--- src/rtl/video_timing_gen.sv ---
// -----------------------------------------------------------------------------
// video_timing_gen
//
// Purpose:
//   Programmable raster timing generator for the video path. A horizontal and
//   a vertical counter advance on the pixel clock enable and are decoded into
//   sync, blanking, data-enable and line/frame start pulses for the downstream
//   mixer and pixel sources. Because the counters only move on ce_pix_i, one
//   clk_vid can serve several dot rates.
//
// Optional feature:
//   VIDEO_TIMING_INTERLACE_EN - when defined, interlace_req_i is sampled at
//   every frame wrap. While interlaced, field_o alternates every frame, and
//   odd fields carry one extra blank line at vcount = V_TOTAL. When undefined,
//   field_o and interlaced_o stay 0 and interlace_req_i is ignored.
//
// Ports:
//   clk_vid          in   pixel-domain clock
//   reset            in   synchronous, active-high reset
//   ce_pix_i         in   pixel clock enable; nothing advances while it is 0
//   interlace_req_i  in   interlace request, sampled at frame wrap
//   hcount_o         out  current pixel column (HW bits)
//   vcount_o         out  current line (VW bits)
//   hs_o / vs_o      out  horizontal / vertical sync, active-high
//   hb_o / vb_o      out  horizontal / vertical blank
//   de_o             out  data enable (~hb & ~vb)
//   line_start_o     out  one-cycle pulse when hcount enters 0
//   frame_start_o    out  one-cycle pulse when (hcount,vcount) enters (0,0)
//   field_o          out  0 = even field, 1 = odd field
//   interlaced_o     out  1 while interlace mode is active
//
// Every output is a register loaded from the next-state counters, so it
// reflects the counter value loaded on the same edge that sampled ce_pix_i.
// -----------------------------------------------------------------------------
module video_timing_gen #(
  parameter int H_ACTIVE = 320,
  parameter int H_FP     = 8,
  parameter int H_SYNC   = 32,
  parameter int H_BP     = 40,
  parameter int V_ACTIVE = 240,
  parameter int V_FP     = 4,
  parameter int V_SYNC   = 3,
  parameter int V_BP     = 15,
  parameter int HW       = 10,
  parameter int VW       = 9
) (
  input  logic          clk_vid,
  input  logic          reset,
  input  logic          ce_pix_i,
  input  logic          interlace_req_i,
  output logic [HW-1:0] hcount_o,
  output logic [VW-1:0] vcount_o,
  output logic          hs_o,
  output logic          vs_o,
  output logic          hb_o,
  output logic          vb_o,
  output logic          de_o,
  output logic          line_start_o,
  output logic          frame_start_o,
  output logic          field_o,
  output logic          interlaced_o
);

  localparam int H_TOTAL = H_ACTIVE + H_FP + H_SYNC + H_BP;
  localparam int V_TOTAL = V_ACTIVE + V_FP + V_SYNC + V_BP;

  localparam logic [HW-1:0] H_LAST      = HW'(H_TOTAL - 1);
  localparam logic [VW-1:0] V_LAST_EVEN = VW'(V_TOTAL - 1);

  // Decode thresholds carry one extra bit so that an end-of-range value equal
  // to 2^HW (or 2^VW) does not alias to 0 and break the compare.
  localparam logic [HW:0] HB_START = (HW+1)'(H_ACTIVE);
  localparam logic [HW:0] HS_START = (HW+1)'(H_ACTIVE + H_FP);
  localparam logic [HW:0] HS_END   = (HW+1)'(H_ACTIVE + H_FP + H_SYNC);
  localparam logic [VW:0] VB_START = (VW+1)'(V_ACTIVE);
  localparam logic [VW:0] VS_START = (VW+1)'(V_ACTIVE + V_FP);
  localparam logic [VW:0] VS_END   = (VW+1)'(V_ACTIVE + V_FP + V_SYNC);

`ifdef VIDEO_TIMING_INTERLACE_EN
  // Odd interlaced fields run one extra (blank) line.
  localparam logic [VW-1:0] V_LAST_ODD = VW'(V_TOTAL);
`endif

  logic [HW-1:0] hcount_q, hcount_d;
  logic [VW-1:0] vcount_q, vcount_d;
  logic          hs_q, hs_d;
  logic          vs_q, vs_d;
  logic          hb_q, hb_d;
  logic          vb_q, vb_d;
  logic          de_q, de_d;
  logic          line_start_q, line_start_d;
  logic          frame_start_q, frame_start_d;
  logic          field_q, field_d;
  logic          interlaced_q, interlaced_d;

  logic [VW-1:0] last_line;
  logic          h_wrap;
  logic          v_wrap;

`ifndef VIDEO_TIMING_INTERLACE_EN
  // Port kept for a uniform interface; it has no effect in this build.
  logic unused_interlace_req;
  assign unused_interlace_req = interlace_req_i;
`endif

  always_comb begin
`ifdef VIDEO_TIMING_INTERLACE_EN
    last_line = (interlaced_q && field_q) ? V_LAST_ODD : V_LAST_EVEN;
`else
    last_line = V_LAST_EVEN;
`endif
    h_wrap = (hcount_q == H_LAST);
    v_wrap = (vcount_q == last_line);

    hcount_d      = hcount_q;
    vcount_d      = vcount_q;
    field_d       = field_q;
    interlaced_d  = interlaced_q;
    line_start_d  = 1'b0;
    frame_start_d = 1'b0;

    if (ce_pix_i) begin
      if (h_wrap) begin
        hcount_d     = '0;
        line_start_d = 1'b1;
        if (v_wrap) begin
          vcount_d      = '0;
          frame_start_d = 1'b1;
`ifdef VIDEO_TIMING_INTERLACE_EN
          // The mode is only allowed to change on a frame boundary; field
          // toggles under interlace and is parked at even otherwise.
          interlaced_d = interlace_req_i;
          field_d      = interlace_req_i & ~field_q;
`endif
        end else begin
          vcount_d = vcount_q + 1'b1;
        end
      end else begin
        hcount_d = hcount_q + 1'b1;
      end
    end

    // Levels decode the next-state counters so they line up with the
    // registered counter outputs. vs only follows vcount, which itself only
    // moves when hcount wraps to 0.
    hb_d = ({1'b0, hcount_d} >= HB_START);
    hs_d = ({1'b0, hcount_d} >= HS_START) && ({1'b0, hcount_d} < HS_END);
    vb_d = ({1'b0, vcount_d} >= VB_START);
    vs_d = ({1'b0, vcount_d} >= VS_START) && ({1'b0, vcount_d} < VS_END);
    de_d = ~hb_d & ~vb_d;
  end

  always_ff @(posedge clk_vid) begin
    if (reset) begin
      hcount_q      <= H_LAST;
      vcount_q      <= V_LAST_EVEN;
      hs_q          <= 1'b0;
      vs_q          <= 1'b0;
      hb_q          <= 1'b1;
      vb_q          <= 1'b1;
      de_q          <= 1'b0;
      line_start_q  <= 1'b0;
      frame_start_q <= 1'b0;
      field_q       <= 1'b0;
      interlaced_q  <= 1'b0;
    end else begin
      hcount_q      <= hcount_d;
      vcount_q      <= vcount_d;
      hs_q          <= hs_d;
      vs_q          <= vs_d;
      hb_q          <= hb_d;
      vb_q          <= vb_d;
      de_q          <= de_d;
      line_start_q  <= line_start_d;
      frame_start_q <= frame_start_d;
      field_q       <= field_d;
      interlaced_q  <= interlaced_d;
    end
  end

  assign hcount_o      = hcount_q;
  assign vcount_o      = vcount_q;
  assign hs_o          = hs_q;
  assign vs_o          = vs_q;
  assign hb_o          = hb_q;
  assign vb_o          = vb_q;
  assign de_o          = de_q;
  assign line_start_o  = line_start_q;
  assign frame_start_o = frame_start_q;
  assign field_o       = field_q;
  assign interlaced_o  = interlaced_q;

endmodule

--- config.mk ---
export PLATFORM = ihp-sg13g2
export DESIGN_NAME = video_timing_gen
export DESIGN_NICKNAME = d
export VERILOG_FILES = /design/src/rtl/video_timing_gen.sv
export SDC_FILE = /design/constraint.sdc
export NUM_CORES = 1
export LEC_CHECK = 0
export ABC_AREA = 1
export BUFFER_PORTS_ARGS = -buffer_cell sg13g2_buf_4
export CAP_MARGIN = 20
export CORE_UTILIZATION = 49
export DETAILED_ROUTE_END_ITERATION = 6
export PLACE_DENSITY = 0.86
export RECOVER_POWER = 100
export SYNTH_ARGS = -nofsm -noshare
export SYNTH_HDL_FRONTEND = slang
export SYNTH_SLANG_ARGS = --single-unit
export TNS_END_PERCENT = 100
--- constraint.sdc ---
create_clock -name clk_vid -period 1.1 [get_ports clk_vid]
set_input_delay 0 -clock clk_vid [delete_from_list [all_inputs] [get_ports clk_vid]]
set_output_delay 0 -clock clk_vid [all_outputs]
set_load 0.05 [all_outputs]
# After elaboration in Yosys (flattened, before gate mapping)
# Index checks and enable logic that the tools add are counted.
dict set report totals {
  regBits 26
  inputBits 4
  output_inout_bits 28
  elab_cells 35
}
dict set report classes {
  addsub 2
  order_cmp 6
  n_eq_ne 2
  n_mux 7
  bitwise 5
  n_reduce_logical 4
}
# cell count
set ops {}
lappend ops {{2-to-1 mux 9 bit} 3}
lappend ops {{>= comparator 10 x 9 -> 1 bit (second input constant)} 2}
lappend ops {{2-to-1 mux 10 bit} 2}
lappend ops {{>= comparator 9 x 8 -> 1 bit (second input constant)} 2}
lappend ops {{adder 10 x 1 -> 10 bit (second input constant)} 1}
lappend ops {{== test 10 x 9 -> 1 bit (second input constant)} 1}
lappend ops {{less-than comparator 10 x 9 -> 1 bit (second input constant)} 1}
lappend ops {{adder 9 x 1 -> 9 bit (second input constant)} 1}
lappend ops {{== test 9 bit (second input constant)} 1}
lappend ops {{less-than comparator 9 x 8 -> 1 bit (second input constant)} 1}
lappend ops {{inverter 1 bit} 4}
lappend ops {{OR reduction 3 bit} 1}
lappend ops {{logical AND 1 bit} 2}
lappend ops {{2-to-1 mux 1 bit} 2}
lappend ops {{OR reduction 2 bit} 1}
lappend ops {{AND 1 bit} 1}

# Depth between registers and ports, before layout
dict set report logic_depth {
  ltp_word 7
  ltp_mapped 11
}

# Worst setup path after synthesis
# Ideal clock, no wire load.
dict set report synth_timing {
  path_type {reg-to-reg}
  startpoint {reg hcount_q[0], in the netlist hcount_o[0]}
  endpoint {reg vs_q, in the netlist vs_o}
  setup_time_ps 122
  arrival_ps 1131
  required_ps 978
  path_slack_ps -153
  path_stages_with_launch 10
  path_buffers 0
  synth_period_minus_slack_ps 1253
  cell_sequence {dfrbpq_1 > nand2_2 > nor2_2 > nand2_2 > nor3_2 > nand3_1 > nand2_2 > nand2_2 > nor2_1 > nor2b_1}
}
dict set report synth_via {
  elab_chain_cells 5
  elab_cells_between_ends 6
}
# element line_no
set synth_lines {}
lappend synth_lines {{start: declaration} 84} ;# logic [HW-1:0] hcount_q, hcount_d;
lappend synth_lines {{start signal: assignment} 167} ;# hcount_q <= hcount_d;
lappend synth_lines {{== test 10 x 9 -> 1 bit (*)} 112} ;# h_wrap = (hcount_q == H_LAST);
lappend synth_lines {{2-to-1 mux 9 bit (*)} 123} ;# if (h_wrap) begin
lappend synth_lines {{2-to-1 mux 9 bit (*)} 122} ;# if (ce_pix_i) begin
lappend synth_lines {{>= comparator 9 x 8 -> 1 bit or less-than comparator 9 x 8 -> 1 bit (tied branches)} 149} ;# vs_d = ({1'b0, vcount_d} >= VS_START) && ({1'b0, vcount_d} < VS_END);
lappend synth_lines {{logical AND 1 bit (*)} 149}
lappend synth_lines {{end signal: assignment} 170} ;# vs_q <= vs_d;
lappend synth_lines {{end: declaration} 87} ;# logic vs_q, vs_d;
# Mark *: on every way between the ends. The rest lies on a longest branch, timed or not.
# A chain may end at the register's enable or synchronous reset.

# Worst setup path in the final report
dict set report layout_timing {
  startpoint {reg hcount_q[0], in the netlist hcount_o[0]}
  endpoint {reg hs_q, in the netlist hs_o}
}
dict set report layout_via {
  elab_chain_cells 5
  elab_cells_between_ends 7
}
# element line_no
set layout_lines {}
lappend layout_lines {{adder 10 x 1 -> 10 bit or == test 10 x 9 -> 1 bit (tied branches)} {139, 112}}
lappend layout_lines {{2-to-1 mux 10 bit} 123}
lappend layout_lines {{2-to-1 mux 10 bit (*)} 122}
lappend layout_lines {{>= comparator 10 x 9 -> 1 bit or less-than comparator 10 x 9 -> 1 bit (tied branches)} 147} ;# hs_d = ({1'b0, hcount_d} >= HS_START) && ({1'b0, hcount_d} < HS_END);
lappend layout_lines {{logical AND 1 bit (*)} 147}
lappend layout_lines {{end signal: assignment} 169} ;# hs_q <= hs_d;
lappend layout_lines {{end: declaration} 86} ;# logic hs_q, hs_d;
# Marks and branches as above.

==> metrics.csv <==
metric,value,unit
cellLeakagePower,107,nW
n_antenna_cell,0,
die_w,107,um
rsz0062_at_grt,yes,
ys_ff_latch,26,
synthSimpleGateAreaFrac,0.351,
synth_mux_area_frac,0,
root_buffer,buf_4,
period_needed,1.19,ns
area.growth.synth_to_final,35.2,%
drv_cap,0,
fin_setup_tns,-0.390,ns
violations,setup timing,
cts_tree,done,
portBuffers,28,
dieArea,11400,um2
drt-vias-per-instance,4.74,
numCtsBuffers,5,
vias,1307,
route.metal4.wl,118,um
grt-ovfl-total,0,
power_density,650,nW/um2
antenna_found_initial,0,
slew_headroom,0.910,
num_io_pins,32,
place_ws,-0.0400,ns
end_kind,flip-flop,
regArea,1300,um2
synth_compound_area_frac,0.0344,
syn-cell-area,2530,um2
maxSlewViolCount,0,
ant_nets,0,
worst_pin_slew,0.225,ns
grt_max_degree,9,
start_util,0.521,
timing.fmax,842,MHz
clock_latency,0.20,ns
drcViolationCount,0,
synth_comb_area_leader,simple AND/OR/NAND/NOR gates,
final_cell_mix,"64 x buf_1, 29 x nand2_1, 26 x tiehi",
layout.cells.most_common,buf_1,
fin_nets,279,
fill_cells,244,
startpoint_type,flip-flop,
status,"finished, violations left",
gp_congestion,0.473,
cts-htree-levels,2,
hp-class,primary input to flip-flop,
clock_sinks,26,
grt_pass1_wl,8060,um
grt_use_total,0.0646,
drt_iter0_markers,70,
worstPathRequired,1.16,ns
fin_worst_skew,0.0114,ns
synthCells,177,
post-route-util,0.704,
placed_cells,257,
yosys_warnings,1,
multi_input_area,1140,um2
syn_area_per_cell,14.3,um2
setup_viol,9,
firstDrtPassIters,4,
clkTransAtPathRegs,0.05,ns
synthXorXnorAreaFrac,0.0344,
wl_per_cell,18.4,um
drv_fanout,0,
ys_seq_area_frac,0.503,
setup_ws,-0.0872,ns
crit_fanout,3,
drt-total-wl,5070,um
hpwl,3770,um
dpl_cell_area,3360,um2
fin_cells,276,
die_h,107,um
wirelength_metal2,2860,um
grt_pass1_vias,1348,
fin_crit_sh,1.08,
cts_buffer_depth,2,
wl_metal3,2090,um
rows,18,
path_class,flip-flop to flip-flop,
core,4870,um2
drive_gt1_frac,0.217,
fin_area,3430,um2
synthDistinctLibCells,24,
hold_violations,0,
critPathArrivalTime,1.25,ns
tap_cells,0,
peakVddDrop,0.00729,V
## worst max-delay path: stages, from the launching register on
cell and delay [ns]:
dfrbpq_2 0.20, nand2_2 0.08, nor3_2 0.13, buf_1 0.11, buf_1 0.09, xnor2_1 0.13
nand2_2 0.10, xor2_1 0.12, nor3_1 0.10
## sequential cells by signal, summed over array words and instances (netlist names)
register	flops
line_start_o	1
hb_o	1
vs_o	1
vb_o	1
de_o	1
hcount_o	10
hs_o	1
frame_start_o	1
vcount_o	9
## final timing paths
check	from	slack [ns]	cells past startpoint	end
min reg2reg	vcount_o[5]$_SDFF_PP0_	0.34	2	vcount_o[5]$_SDFF_PP0_
max reg2reg	hcount_o[0]$_SDFF_PP1_	-0.09	8	hs_o$_SDFF_PP0_
max	hcount_o[0]$_SDFF_PP1_	-0.09	8	hs_o$_SDFF_PP0_
min	ce_pix_i	0.03	3	hcount_o[0]$_SDFF_PP1_
## logic make-up (layout without fill, tap and decap cells)
family                 count (synthesis)  count (layout)
XOR/XNOR                               6               6
AND/OR/NAND/NOR                      104             104
AO/OA/AOI/OAI                          9               9
buffers and inverters                 30             103
flip-flops                            26              26
other                                  2              28
## routing by layer
metal,vias up,GRT usage,part of all wire
Metal4,0,0.000857,0.023
Metal3,22,0.0938,0.41
Metal1,735,-,-
Metal2,550,0.174,0.56
Metal5,-,0,0
## metrics by stage
step / hold slack (ns) / total power [mW]
after floorplan: 0.141 / 1.68
after global placement: 0.160 / 1.83
after detailed placement: 0.164 / 1.84
after CTS: 0.0243 / 2.26
after global routing: 0.0370 / 2.32
final: 0.0288 / 2.23
## synth_stat cells
library cell	count	area share
and2_1	3	0.011
nand2_1	34	0.097
tielo	1	0.0029
nor2_1	20	0.057
tiehi	1	0.0029
and3_1	1	0.0050
nand2_2	7	0.030
xnor2_1	3	0.017
nor2b_1	6	0.021
inv_1	25	0.054
nand3_1	14	0.050
a21oi_2	1	0.0057
nand2b_1	5	0.018
nand4_1	1	0.0043
nor2b_2	2	0.010
nor3_1	7	0.025
inv_8	1	0.0072
xor2_1	3	0.017
nor2_2	2	0.0086
buf_1	4	0.011
o21ai_1	3	0.011
nor3_2	2	0.013
dfrbpq_1	26	0.50
a21oi_1	5	0.018
## what timing repair did
action	4_1_cts	5_1_grt
cloned	0	0
hold buffers	1	0
setup endpoints to repair	5	16
endpoints found under the hold margin	4	0
setup buffers	10	5
gates resized for setup	6	14
pin swaps	6	13
## report_power, final
part | total [mW] | switching [mW] | internal, mW
Combinational | 0.475 | 0.320 | 0.154
Clock | 0.400 | 0.216 | 0.184
Sequential | 1.35 | 0.0245 | 1.33
Total | 2.23 | 0.561 | 1.67
## area by class of cell
| class | count | share of cell area |
|---|---|---|
| Tie cell | 28 | 0.0593 |
| Clock inverter | 2 | 0.00318 |
| Sequential cell | 26 | 0.380 |
| Clock buffer | 6 | 0.0233 |
| Timing Repair Buffer | 69 | 0.156 |
| Inverter | 26 | 0.0466 |
| Multi-Input combinational cell | 119 | 0.332 |
(Power assumes the default switching activity.)
